File: src/rtl/stack_unit.sv
// ---------------------------------------------------------------------------
// stack_unit -- hardware operand stack (LIFO) for the processor datapath.
//
// Executes the single-cycle push/pop/tos strobes from the controller. The
// popped or peeked word is returned on a registered output. Occupancy and
// error status are also reported.
//
// Parameters
//   WIDTH      data word width in bits
//   DEPTH      capacity in words (power of two, >= 2)
//
// Ports
//   clk        rising-edge clock
//   rst        synchronous active-low reset (wins over any strobe)
//   push       write din onto the stack
//   pop        remove the top word and return it on dout
//   tos        return the top word on dout without removing it
//   din        data to push
//   dout       registered read data from the last pop/tos/replace
//   empty      count == 0 (registered)
//   full       count == DEPTH (registered)
//   count      number of words held (registered)
//   overflow   sticky: push attempted while full
//   underflow  sticky: pop or tos attempted while empty
//
// Build option
//   STACK_CHECK_EN  when defined, full/empty protection and sticky
//                   overflow/underflow flags are enabled. When undefined, the
//                   stack pointer wraps modulo DEPTH and both flags read 0.
//                   count still saturates, so full/empty stay meaningful.
// ---------------------------------------------------------------------------
module stack_unit #(
  parameter int WIDTH = 8,
  parameter int DEPTH = 16
) (
  input  logic                    clk,
  input  logic                    rst,
  input  logic                    push,
  input  logic                    pop,
  input  logic                    tos,
  input  logic [WIDTH-1:0]        din,
  output logic [WIDTH-1:0]        dout,
  output logic                    empty,
  output logic                    full,
  output logic [$clog2(DEPTH):0]  count,
  output logic                    overflow,
  output logic                    underflow
);

  localparam int AW = $clog2(DEPTH);
  localparam int CW = AW + 1;

  typedef enum logic [2:0] {
    CMD_IDLE,
    CMD_PUSH,
    CMD_POP,
    CMD_TOS,
    CMD_REPLACE
  } cmd_e;

  cmd_e             cmd;
  logic [WIDTH-1:0] mem [DEPTH];
  logic [CW-1:0]    count_q, count_d;
  logic [WIDTH-1:0] dout_q, dout_d;
  logic             empty_q, full_q;
  logic [AW-1:0]    sp_lo, top_slot, wr_addr;
  logic             wr_en;
  logic             is_empty, is_full;

`ifdef STACK_CHECK_EN
  logic ovf_q, ovf_d, unf_q, unf_d;
  // With protection the pointer never wraps, so count doubles as sp.
  // At count == DEPTH the low bits read 0 and top_slot still lands on DEPTH-1.
  assign sp_lo = count_q[AW-1:0];
`else
  logic [AW-1:0] sp_q, sp_d;
  assign sp_lo = sp_q;
`endif

  assign top_slot = sp_lo - AW'(1);
  assign is_empty = (count_q == '0);
  assign is_full  = (count_q == CW'(DEPTH));

  // Priority decode. A replace on an empty stack has no top word to return,
  // so it degrades to a plain push.
  always_comb begin
    cmd = CMD_IDLE;
    if (push && pop)  cmd = is_empty ? CMD_PUSH : CMD_REPLACE;
    else if (push)    cmd = CMD_PUSH;
    else if (pop)     cmd = CMD_POP;
    else if (tos)     cmd = CMD_TOS;
  end

  // NOTE: every signal written here gets a default first, so no path can
  // leave one unassigned and infer a latch.
  always_comb begin
    count_d = count_q;
    dout_d  = dout_q;
    wr_en   = 1'b0;
    wr_addr = sp_lo;
`ifdef STACK_CHECK_EN
    ovf_d   = ovf_q;
    unf_d   = unf_q;
`else
    sp_d    = sp_q;
`endif
    case (cmd)
      CMD_REPLACE: begin
        wr_en   = 1'b1;
        wr_addr = top_slot;
        dout_d  = mem[top_slot];
      end
      CMD_PUSH: begin
`ifdef STACK_CHECK_EN
        if (is_full) begin
          ovf_d = 1'b1;
        end else begin
          wr_en   = 1'b1;
          count_d = count_q + CW'(1);
        end
`else
        wr_en   = 1'b1;
        sp_d    = sp_lo + AW'(1);
        count_d = is_full ? count_q : count_q + CW'(1);
`endif
      end
      CMD_POP: begin
`ifdef STACK_CHECK_EN
        if (is_empty) begin
          unf_d = 1'b1;
        end else begin
          dout_d  = mem[top_slot];
          count_d = count_q - CW'(1);
        end
`else
        dout_d  = mem[top_slot];
        sp_d    = top_slot;
        count_d = is_empty ? count_q : count_q - CW'(1);
`endif
      end
      CMD_TOS: begin
`ifdef STACK_CHECK_EN
        if (is_empty) unf_d = 1'b1;
        else          dout_d = mem[top_slot];
`else
        dout_d = mem[top_slot];
`endif
      end
      default: ;
    endcase
  end

  // NOTE: sequential state uses non-blocking assignments so every flop
  // samples the pre-edge values regardless of statement order.
  always_ff @(posedge clk) begin
    if (!rst) begin
      count_q <= '0;
      dout_q  <= '0;
      empty_q <= 1'b1;
      full_q  <= 1'b0;
`ifdef STACK_CHECK_EN
      ovf_q   <= 1'b0;
      unf_q   <= 1'b0;
`else
      sp_q    <= '0;
`endif
    end else begin
      count_q <= count_d;
      dout_q  <= dout_d;
      empty_q <= (count_d == '0);
      full_q  <= (count_d == CW'(DEPTH));
`ifdef STACK_CHECK_EN
      ovf_q   <= ovf_d;
      unf_q   <= unf_d;
`else
      sp_q    <= sp_d;
`endif
    end
  end

  // NOTE: the storage array is deliberately not reset. Reset only clears the
  // pointer, and the write is gated by rst so reset still beats a push.
  always_ff @(posedge clk) begin
    if (rst && wr_en) mem[wr_addr] <= din;
  end

  assign dout  = dout_q;
  assign empty = empty_q;
  assign full  = full_q;
  assign count = count_q;
`ifdef STACK_CHECK_EN
  assign overflow  = ovf_q;
  assign underflow = unf_q;
`else
  assign overflow  = 1'b0;
  assign underflow = 1'b0;
`endif

endmodule

File: config.mk
export PLATFORM = asap7
export DESIGN_NAME = stack_unit
export DESIGN_NICKNAME = d
export VERILOG_FILES = /design/src/rtl/stack_unit.sv
export SDC_FILE = /design/constraint.sdc
export NUM_CORES = 1
export LEC_CHECK = 0
export ABC_CLOCK_PERIOD_IN_PS = 400
export BUFFER_PORTS_ARGS = -buffer_cell BUFx2_ASAP7_75t_R
export CORE_MARGIN = 1
export CORE_UTILIZATION = 40
export CORNER = TC
export CTS_CLUSTER_SIZE = 30
export DETAILED_ROUTE_END_ITERATION = 6
export PLACE_DENSITY_LB_ADDON = 0.2
export SYNTH_ARGS = -nofsm -noshare
export SYNTH_HDL_FRONTEND = slang
export SYNTH_SLANG_ARGS = --single-unit
File: constraint.sdc
# times in ps, capacitances in fF
create_clock -name clk -period 400 [get_ports clk]
set_input_delay 20 -clock clk [delete_from_list [all_inputs] [get_ports clk]]
set_output_delay 20 -clock clk [all_outputs]
set_load 1 [all_outputs]
==> impl_results.md, run 1 <==
- Remaining Overflow, GRT: 0
- DRT antenna net count: 0
- Power density over cell area: 17000 nW/µm²
- Core area: 264 µm²
- Crit. End Element: register
- Final WS setup: 22.2 ps
- Vias in the first global route: between 6000 and 7000
- CP arrival: 444 ps
- Post-CTS repair timing setup buffer count: 0
- Share of layout cells above drive strength 1: 29.6%
- H-Tree Depth: 4
- Worst-margin pin slew: 121 ps
- Fillers: about 1200
- Placed cell area: 111 µm²
- Final Wtd Congestion: 0.594
- Maximum clock rate: 2650 MHz
- Clock Skew: 5.64 ps
- Netlist cell types: 40
- Kind of critical path: reg -> reg
- Final hold vios: 0
- Die height: ~18 µm
- Final wirelength: 2800 µm
- Crit start category: register
- Clock tree buffer depth: 2
- Post-synthesis sequential area ratio: 40.0%
- Main synth FF type: DFFHQNx1
- WL M2: between 1000 and 1500 µm
- Largest cells by area after synthesis: DFFHQNx1 (40%), OAI22x1 (17%), NAND2x1 (4.7%)
- DR WL/cell: between 3 and 4 µm
- Synth Register Bits: around 150
- WL M4: 273 µm
- DRT iter0 DRCs: approximately 190
- Area occupied by multi-input gates: ~56 µm²
- Status: finished clean
- Ys Warns: 1
- Max Cap Viol: 0
- Final period util: 94.4%
- Largest fanout on the critical path: 15
- Layout net count: 788
- Ant. Diodes: 0
- Skew-Pair Late Insertion Delay: 86 ps
- Pin count of the biggest net entering global routing: 33
- Initial Util: between 40% and 50%
- # setup viols final: 0
- FFs w/ async S/R, synth: 0%
- Via-to-Cell Ratio: 8.53
- Minimum clock period: between 300 and 400 ps
- Post-Syn Area: 107 µm²
- Leakage power: 0.102 µW
- Area delta synth->final: 10.3%
- Remaining DRCs: 0
- Setup_tns: 0 ps
- M3 routed wirelength: 1340 µm
- First-pass GRT wire length: 4170 µm
- Synth top area share: 40.0%
- Total GRT Usage: 9.99%
- Die X-Extent: 18.4 µm
- TritonCTS clock tree: built
- Root Driver: BUFx4
- Hold Crit Class: in -> reg
- Worst Path Required: approximately 470 ps
- Syn avg cell area: 0.144 µm²
- Worst vdd ir: between 7000 and 8000 µV
- IO buf count: 27
- Final slew viol count: 0
- Die Footprint: 337 µm²
- Fin area: between 100 and 150 µm²
- FF+latch area: 42.9 µm²
- CTS Buf Count: 17
- RSZ-0062 raised after global routing: no
- Vias: 7739
- Cells after synthesis: approximately 740
- Io pins: 30
- Setup WS pre-CTS: 35.4 ps
- Drt pass-1 iters: 6
- Relative slew slack: 62.3%
- Clk slew on worst S/H paths: 16 ps
- Clk sinks: approximately 150
- # rows: 60
- Dpl hpwl: 1940 µm
- Largest area contributor in the netlist: DFFHQNx1
==> cells by family after synthesis <==
group                  share of synthesized area, %
AO/OA/AOI/OAI                                  33.8
AND/OR/NAND/NOR                                17.9
other                                        0.0408
XOR/XNOR                                      0.899
buffers and inverters                          7.35
flip-flops                                     40.0
==> cells in the final DEF, fill, tap and decap left out, drive strengths merged, types with 2 or more instances in the layout <==
cell type	instances
AO22	8
NAND2	57
OA211	27
TIELO	2
NOR3	3
AO221	4
OA21	14
AO21	15
AO222	10
OR3	29
AOI22	7
DFFHQN	147
AO31	2
AND4	17
OAI21	17
NOR2	29
OR2	17
AO32	4
BUF	96
AND3	10
AOI21	11
XNOR2	6
AO33	4
INV	72
OR4	7
AND2	27
OA31	5
OAI22	128
AOI211	3
OR5	2
AOI221	2
==> area by class of cell <==
cell class	instances	share of cell area [%]
multi-input combinational	469	47.6
sequential	147	36.3
clock buffer	26	5.10
timing repair buffer	70	4.84
tap	120	2.96
inverter	68	2.52
clock inverter	5	0.580
tie	2	0.0740
==> registers in the layout, indices dropped and copies added, names as in the netlist <==
signal / cells
full: 1
count: 5
sp_lo: 4
empty: 1
mem: 128
dout: 8
==> stage by stage <==
step	total power [µW]	hold slack [ps]	util, %	std cells
after detailed placement	1510	51.1	41.8	863
final	2010	2.12	44.7	907
after floorplan	1410	41.4	-	745
after global routing	2060	0.257	44.7	907
after global placement	1500	50.5	41.8	863
after CTS	2010	0.461	44.7	905
==> timing repair <==
item,4_1_cts,5_1_grt
hold buffers,11,2
hold endpoints to repair,134,4
gates resized for setup,0,0
==> Yosys cell counts (8+ instances only) <==
cell,number
DFFHQNx1,147
OAI22x1,128
INVx1,68
NAND2x1,57
BUFx2,38
AND2x2,27
OA211x2,27
NOR2x1,24
OR3x1,21
AND4x1,17
OAI21x1,17
OR2x2,17
AO21x1,15
OA21x2,14
BUFx3,13
AOI21x1,11
AND3x1,10
AO222x2,10
AO22x1,8
OR3x2,8
==> worst paths after layout <==
path | depth (start not counted) | from | slack, ps | endpoint
setup / recovery | 5 | count[3]$_SDFF_PN0_ | 22 | mem[4][3]$_DFFE_PP_
hold / removal | 4 | din[0] | 2 | mem[6][0]$_DFFE_PP_
setup reg to reg | 5 | count[3]$_SDFF_PN0_ | 22 | mem[4][3]$_DFFE_PP_
hold reg to reg | 1 | mem[10][3]$_DFFE_PP_ | 51 | mem[10][3]$_DFFE_PP_
==> power breakdown <==
| part | total [µW] | internal (µW) | switching, µW |
|---|---|---|---|
| sequential | 909 | 765 | 143 |
| clock | 507 | 326 | 182 |
| combinational | 592 | 280 | 312 |
| total | 2010 | 1370 | 637 |
==> metal layers <==
metal  vias to the layer above  GRT usage, %  share of wire, %
M7                           -             0                 0
M6                           0             0                 0
M5                           2          1.47               1.3
M4                          41          2.87               9.8
M3                         495          19.5                48
M2                        4422          24.9                41
M1                        2779             -                 -
==> critical path, stage by stage (launching register included) <==
cell      delay, ps
DFFHQNx1         70
AND5x2           73
NOR2x2           42
AOI22x1          60
NOR2x1           77
OAI22x1          28
Note: power is estimated with default switching activity, not from simulation.
==> run 2, diff against run 1 <==
==> constraint.sdc (replaced) <==
# times in ps, capacitances in fF
create_clock -name clk -period 400 [get_ports clk]
set_input_delay 100 -clock clk [delete_from_list [all_inputs] [get_ports clk]]
set_output_delay 100 -clock clk [all_outputs]
set_load 1 [all_outputs]
==> impl_results.md, run 2 (same netlist as run 1, synthesis figures left out) <==
- Final slew viol count: 0 (unchanged)
- Maximum clock rate: 2710 MHz (+2.3%)
- Die Footprint: 337 µm² (unchanged)
- Minimum clock period: 369 ps (-8.39 ps)
- Sw Share: 32.7% (+0.99 points)
- Crit path from: sp_lo[0]$_SDFFE_PN0P_
- DRT iter0 DRCs: 173 (-9.4%)
- Layout net count: 778 (-1.3%)
- Area delta synth->final: 8.75%
- Clock tree buffer depth: 2 (unchanged)
- Max FFs per register: 128 (unchanged)
- Most common cell after layout, fill and taps aside: DFFHQNx1
- Psw: 637 µW (about the same)
- Hold Crit Class: in -> reg
- Worst vdd ir: 5080 µV (-29%)
- Reg2reg path depth: 8 (+3)
- Post-CTS repair timing setup buffer count: 0 (unchanged)
- Worst-margin pin slew: 124 ps (+3.67 ps)
- Utilization after layout: 44.1% (-0.65 points)
- Crit path cell chain: BUFx3 -> INVx1 -> BUFx3 -> OA211x2 -> AOI21x1 -> BUFx3 -> NOR3x2 -> OAI22x1
- Commonest non-fill, non-tap cells in the layout: DFFHQNx1 (146), OAI22x1 (128), INVx1 (68), NAND2x1 (57)
- Final wirelength: 2680 µm (-4.3%)
- Status: finished clean
- RSZ-0062 raised after global routing: no
- Remaining DRCs: 0 (unchanged)
- # setup viols final: 0 (unchanged)
- IO buf count: 27 (unchanged)
- DR WL/cell: 2.98 µm (-3.4%)
- Skew-Pair Late Insertion Delay: 85 ps (about the same)
- Io pins: 30 (unchanged)
- Dpl hpwl: 1920 µm (-0.95%)
- Leakage power: 0.0996 µW (-2.3%)
- R2R setup slack: 31 ps (+8 ps)
- Power density over cell area: 16700 nW/µm² (-1.6%)
- Initial Util: 40.5% (unchanged)
- Ant. Diodes: 0 (unchanged)
- Internal Power: 1310 µW (-4.4%)
- CTS Buf Count: 17 (unchanged)
- Crit. End Element: register
- Pin count of the biggest net entering global routing: 34 (+3.0%)
- Total GRT Usage: 9.47% (-0.52 points)
- Setup_tns: 0 ps (unchanged)
- TritonCTS clock tree: built
- H-Tree Depth: 4 (unchanged)
- # rows: 60 (unchanged)
- Most frequent CP cell: BUFx3
- Vias in the first global route: 6676 (-1.3%)
- Final period util: 92.3% (-2.1 points)
- Sequential share of power: 46.6% (+1.3 points)
- CP arrival: 435 ps (-9 ps)
- Slowest stage delay, CP: 68 ps (-9 ps)
- Clk slew on worst S/H paths: 16 ps (about the same)
- Clock Power Share: 22.9% (-2.4 points)
- Crit start category: register
- First-pass GRT wire length: 3980 µm (-4.4%)
- Die X-Extent: 18.4 µm (unchanged)
- Largest fanout on the critical path: 17 (+2)
- Core area: 264 µm² (unchanged)
- FF-to-FF End: mem[13][5]$_DFFE_PP_
- Via-to-Cell Ratio: 8.40 (-1.6%)
- Clk sinks: 147 (unchanged)
- Slowest-stage cell, CP: DFFHQNx1
- Die height: 18.4 µm (unchanged)
- Final hold vios: 0 (unchanged)
- Worst Path Required: 466 ps (about the same)
- Max Cap Viol: 0 (unchanged)
- Relative slew slack: 61.1% (-1.1 points)
- Drt pass-1 iters: 4 (-2)
- Clock Skew: 5.86 ps (+0.220 ps)
- Critical R2R Launch: sp_lo[0]$_SDFFE_PN0P_
- Logic pwr share: 30.5% (+1.0 points)
- Remaining Overflow, GRT: 0 (unchanged)
- Root Driver: BUFx4
- Worst Setup EP: mem[13][5]$_DFFE_PP_
- Cts repair resizes: 0 (unchanged)
- Share of layout cells above drive strength 1: 28.8% (-0.81 points)
- Largest Register: mem
- Kind of critical path: reg -> reg
- DRT antenna net count: 0 (unchanged)
- CTS Hold Buffers Added: 0 (-11)
- Final Wtd Congestion: 0.593 (-0.24%)
- Vias: 7541 (-2.6%)
==> run 2: metal layers <==
metal,vias up,wire length [µm],track usage (%)
M1,2760,-,-
M2,4261,1080,23.7
M3,480,1290,18.3
M4,40,266,2.86
M5,0,35,1.36
M6,0,0,0
M7,-,0,0
==> run 2: cell type report <==
class | count | area (µm²)
clock buffer | 24 | 4.91
clock inverter | 8 | 0.714
fill | 1227 | 148
inverter | 68 | 2.97
multi-input combinational | 469 | 56.3
sequential | 147 | 42.9
tap | 120 | 3.50
tie | 2 | 0.0875
timing repair buffer | 60 | 5.09
==> run 2: power by group through the flow <==
stage	Clock (µW)	Sequential, µW	Combinational [µW]
5_1_grt	460	918	618
4_1_cts	448	909	590
3_5_place_dp	0	924	587
3_3_place_gp	0	922	585
2_1_floorplan	0	904	507
6_report	446	908	593
==> run 2: how the worst min path moves through the flow <==
stage	from	end	cells after the start
global route	rst	sp_lo[3]$_SDFFE_PN0P_	2
CTS	rst	sp_lo[3]$_SDFFE_PN0P_	2
floorplan	mem[13][3]$_DFFE_PP_	mem[13][3]$_DFFE_PP_	1
global placement	mem[12][3]$_DFFE_PP_	mem[12][3]$_DFFE_PP_	1
detailed placement	mem[12][3]$_DFFE_PP_	mem[12][3]$_DFFE_PP_	1
finish	rst	sp_lo[3]$_SDFFE_PN0P_	2
==> run 2: through the flow <==
step / setup WS [ps] / cell area [µm²] / hold WS (ps) / power, µW / cells
2_1_floorplan: 77.2 / 107 / 49.4 / 1410 / 745
3_3_place_gp: 14.1 / 111 / 50.8 / 1510 / 866
3_5_place_dp: 8.16 / 111 / 51.3 / 1510 / 866
4_1_cts: 38.6 / 116 / 42.1 / 1950 / 898
5_1_grt: 20.1 / 116 / 41.1 / 2000 / 898
6_report: 30.6 / 116 / 45.0 / 1950 / 898
==> run 2: critical path: cells and delay by family, from the launching register on <==
family                 cells  cell delay, ps
AO/OA/AOI/OAI              3              86
buffers and inverters      4             135
flip-flops                 1              68
AND/OR/NAND/NOR            1              49
==> run 3, diff against run 2 <==
--- a/config.mk
+++ b/config.mk
@@ -12,6 +12,7 @@
 export CORNER = TC
 export CTS_CLUSTER_SIZE = 30
 export DETAILED_ROUTE_END_ITERATION = 6
+export MAX_ROUTING_LAYER = M5
 export PLACE_DENSITY_LB_ADDON = 0.2
 export SYNTH_ARGS = -nofsm -noshare
 export SYNTH_HDL_FRONTEND = slang
==> impl_results.md, run 3 (same netlist as run 1, synthesis figures left out) <==
- Status: finished clean
- Area delta synth->final: 9.05%
- R2R setup slack: 22 ps (-8 ps)
- H-Tree Depth: 4 (unchanged)
- Die height: 18.4 µm (unchanged)
- Cts repair resizes: 0 (unchanged)
- Remaining Overflow, GRT: 0 (unchanged)
- Drt pass-1 iters: 4 (unchanged)
- Largest fanout on the critical path: 17 (unchanged)
- Worst Path Required: 465 ps (about the same)
- # rows: 60 (unchanged)
- Power density over cell area: 16900 nW/µm² (+0.87%)
- Kind of critical path: reg -> reg
- First-pass GRT wire length: 4030 µm (+1.2%)
- Maximum clock rate: 2650 MHz (-2.2%)
- Share of layout cells above drive strength 1: 28.8% (unchanged)
- RSZ-0062 raised after global routing: no
- Skew-Pair Late Insertion Delay: 88 ps (+4 ps)
- CP arrival: 443 ps (+7 ps)
- Post-CTS repair timing setup buffer count: 0 (unchanged)
- Via-to-Cell Ratio: 8.41 (about the same)
- Max Cap Viol: 0 (unchanged)
- Clk slew on worst S/H paths: 16 ps (about the same)
- Crit. End Element: register
- Root Driver: BUFx4
- Hold Startpoint: rst
- Crit path from: sp_lo[0]$_SDFFE_PN0P_
- Clock tree buffer depth: 2 (unchanged)
- Die Footprint: 337 µm² (unchanged)
- Setup_tns: 0 ps (unchanged)
- Worst-margin pin slew: 129 ps (+4.23 ps)
- Final hold vios: 0 (unchanged)
- Die X-Extent: 18.4 µm (unchanged)
- Most common cell after layout, fill and taps aside: DFFHQNx1
- FF+latch area: 42.9 µm² (unchanged)
- Largest Register: mem
- Dpl hpwl: 1920 µm (about the same)
- CTS Buf Count: 17 (unchanged)
- CTS Hold Buffers Added: 0 (unchanged)
- Relative slew slack: 59.8% (-1.3 points)
- Leakage power: 0.100 µW (+0.57%)
- Setup WS pre-CTS: 9.65 ps (+1.49 ps)
- Final period util: 94.5% (+2.1 points)
- Final slew viol count: 0 (unchanged)
- TritonCTS clock tree: built
- Final WS setup: 22.2 ps (-8.43 ps)
- Initial Util: 40.5% (unchanged)
- DR WL/cell: 3.00 µm (+0.52%)
- Clock Skew: 10.3 ps (+4.45 ps)
- Total GRT Usage: 12.5% (+3.0 points)
- Final wirelength: 2690 µm (+0.52%)
- DRT iter0 DRCs: 173 (unchanged)
- Crit start category: register
- Remaining DRCs: 0 (unchanged)
- Vias in the first global route: 6764 (+1.3%)
- Pin count of the biggest net entering global routing: 33 (-2.9%)
- Minimum clock period: 378 ps (+8.43 ps)
- Core area: 264 µm² (unchanged)
- Hold path cells: 2 (unchanged)
- # setup viols final: 0 (unchanged)
- Io pins: 30 (unchanged)
- Commonest non-fill, non-tap cells in the layout: DFFHQNx1 (146), OAI22x1 (128), INVx1 (68), NAND2x1 (57), BUFx2 (30)
- Clk sinks: 147 (unchanged)
- Area occupied by multi-input gates: 56.3 µm² (unchanged)
- Ant. Diodes: 0 (unchanged)
- Worst Hold End: sp_lo[3]$_SDFFE_PN0P_
- Max FFs per register: 128 (unchanged)
- DRT antenna net count: 0 (unchanged)
- Vias: 7548 (+0.093%)
- Layout net count: 778 (unchanged)
- Final Wtd Congestion: 0.671 (+13%)
- Fillers: 1266 (+3.2%)
- Hold Crit Class: in -> reg
- Critical R2R Launch: sp_lo[0]$_SDFFE_PN0P_
- IO buf count: 27 (unchanged)
- Reg2reg path depth: 8 (unchanged)
- Worst vdd ir: 4970 µV (-2.1%)
- FF-to-FF End: mem[13][0]$_DFFE_PP_
## run 3: cell count changes in the layout (fill, tap and decap cells not counted), sizes merged
cell | before | now
INV | 76 | 75
BUF | 84 | 85
## run 3: routing by layer
metal	vias to the layer above	wire, µm	global-route usage [%]
M1	2760	-	-
M2	4302	1110	23.9
M3	456	1310	18.8
M4	30	239	2.69
M5	0	31	1.54
M6	0	0	-
M7	-	0	-
## run 3: cell type report
type                            count  share of cell area, %
Sequential cell                   147                   36.7
Timing Repair Buffer               60                   4.36
Tie cell                            2                 0.0749
Tap cell                          120                   3.00
Multi-Input combinational cell    469                   48.2
Inverter                           68                   2.55
Clock buffer                       25                   4.54
Clock inverter                      7                  0.549
## run 3: worst max-delay path: stages, from the launching register on
cell	delay, ps
DFFHQNx1	68
BUFx3	43
INVx1	20
BUFx3	34
OA211x2	47
AOI21x1	14
BUFx3	40
NOR3x2	50
OAI22x1	24
## run 3: worst max path at each step
stage	slack (ps)	end	depth (start not counted)
floorplan	77	mem[11][7]$_DFFE_PP_	7
global placement	13	mem[14][1]$_DFFE_PP_	7
detailed placement	10	mem[14][1]$_DFFE_PP_	7
finish	22	mem[13][0]$_DFFE_PP_	8
CTS	37	mem[13][0]$_DFFE_PP_	8
global route	17	mem[13][0]$_DFFE_PP_	8
## run 3: metrics by stage
stage / power (µW) / instances / util [%] / hold slack [ps] / area [µm²]
final: 1970 / 898 / 44.2 / 45.7 / 117
after detailed placement: 1510 / 866 / 42.0 / 51.6 / 111
after global placement: 1510 / 866 / 42.0 / 50.8 / 111
after floorplan: 1410 / 745 / - / 49.4 / 107
after CTS: 1970 / 898 / 44.2 / 43.0 / 117
after global routing: 2020 / 898 / 44.2 / 41.6 / 117
## run 3: where the power goes
group / total [µW] / switching, µW / internal, µW
clock: 467 / 181 / 286
combinational: 594 / 313 / 281
sequential: 909 / 144 / 765
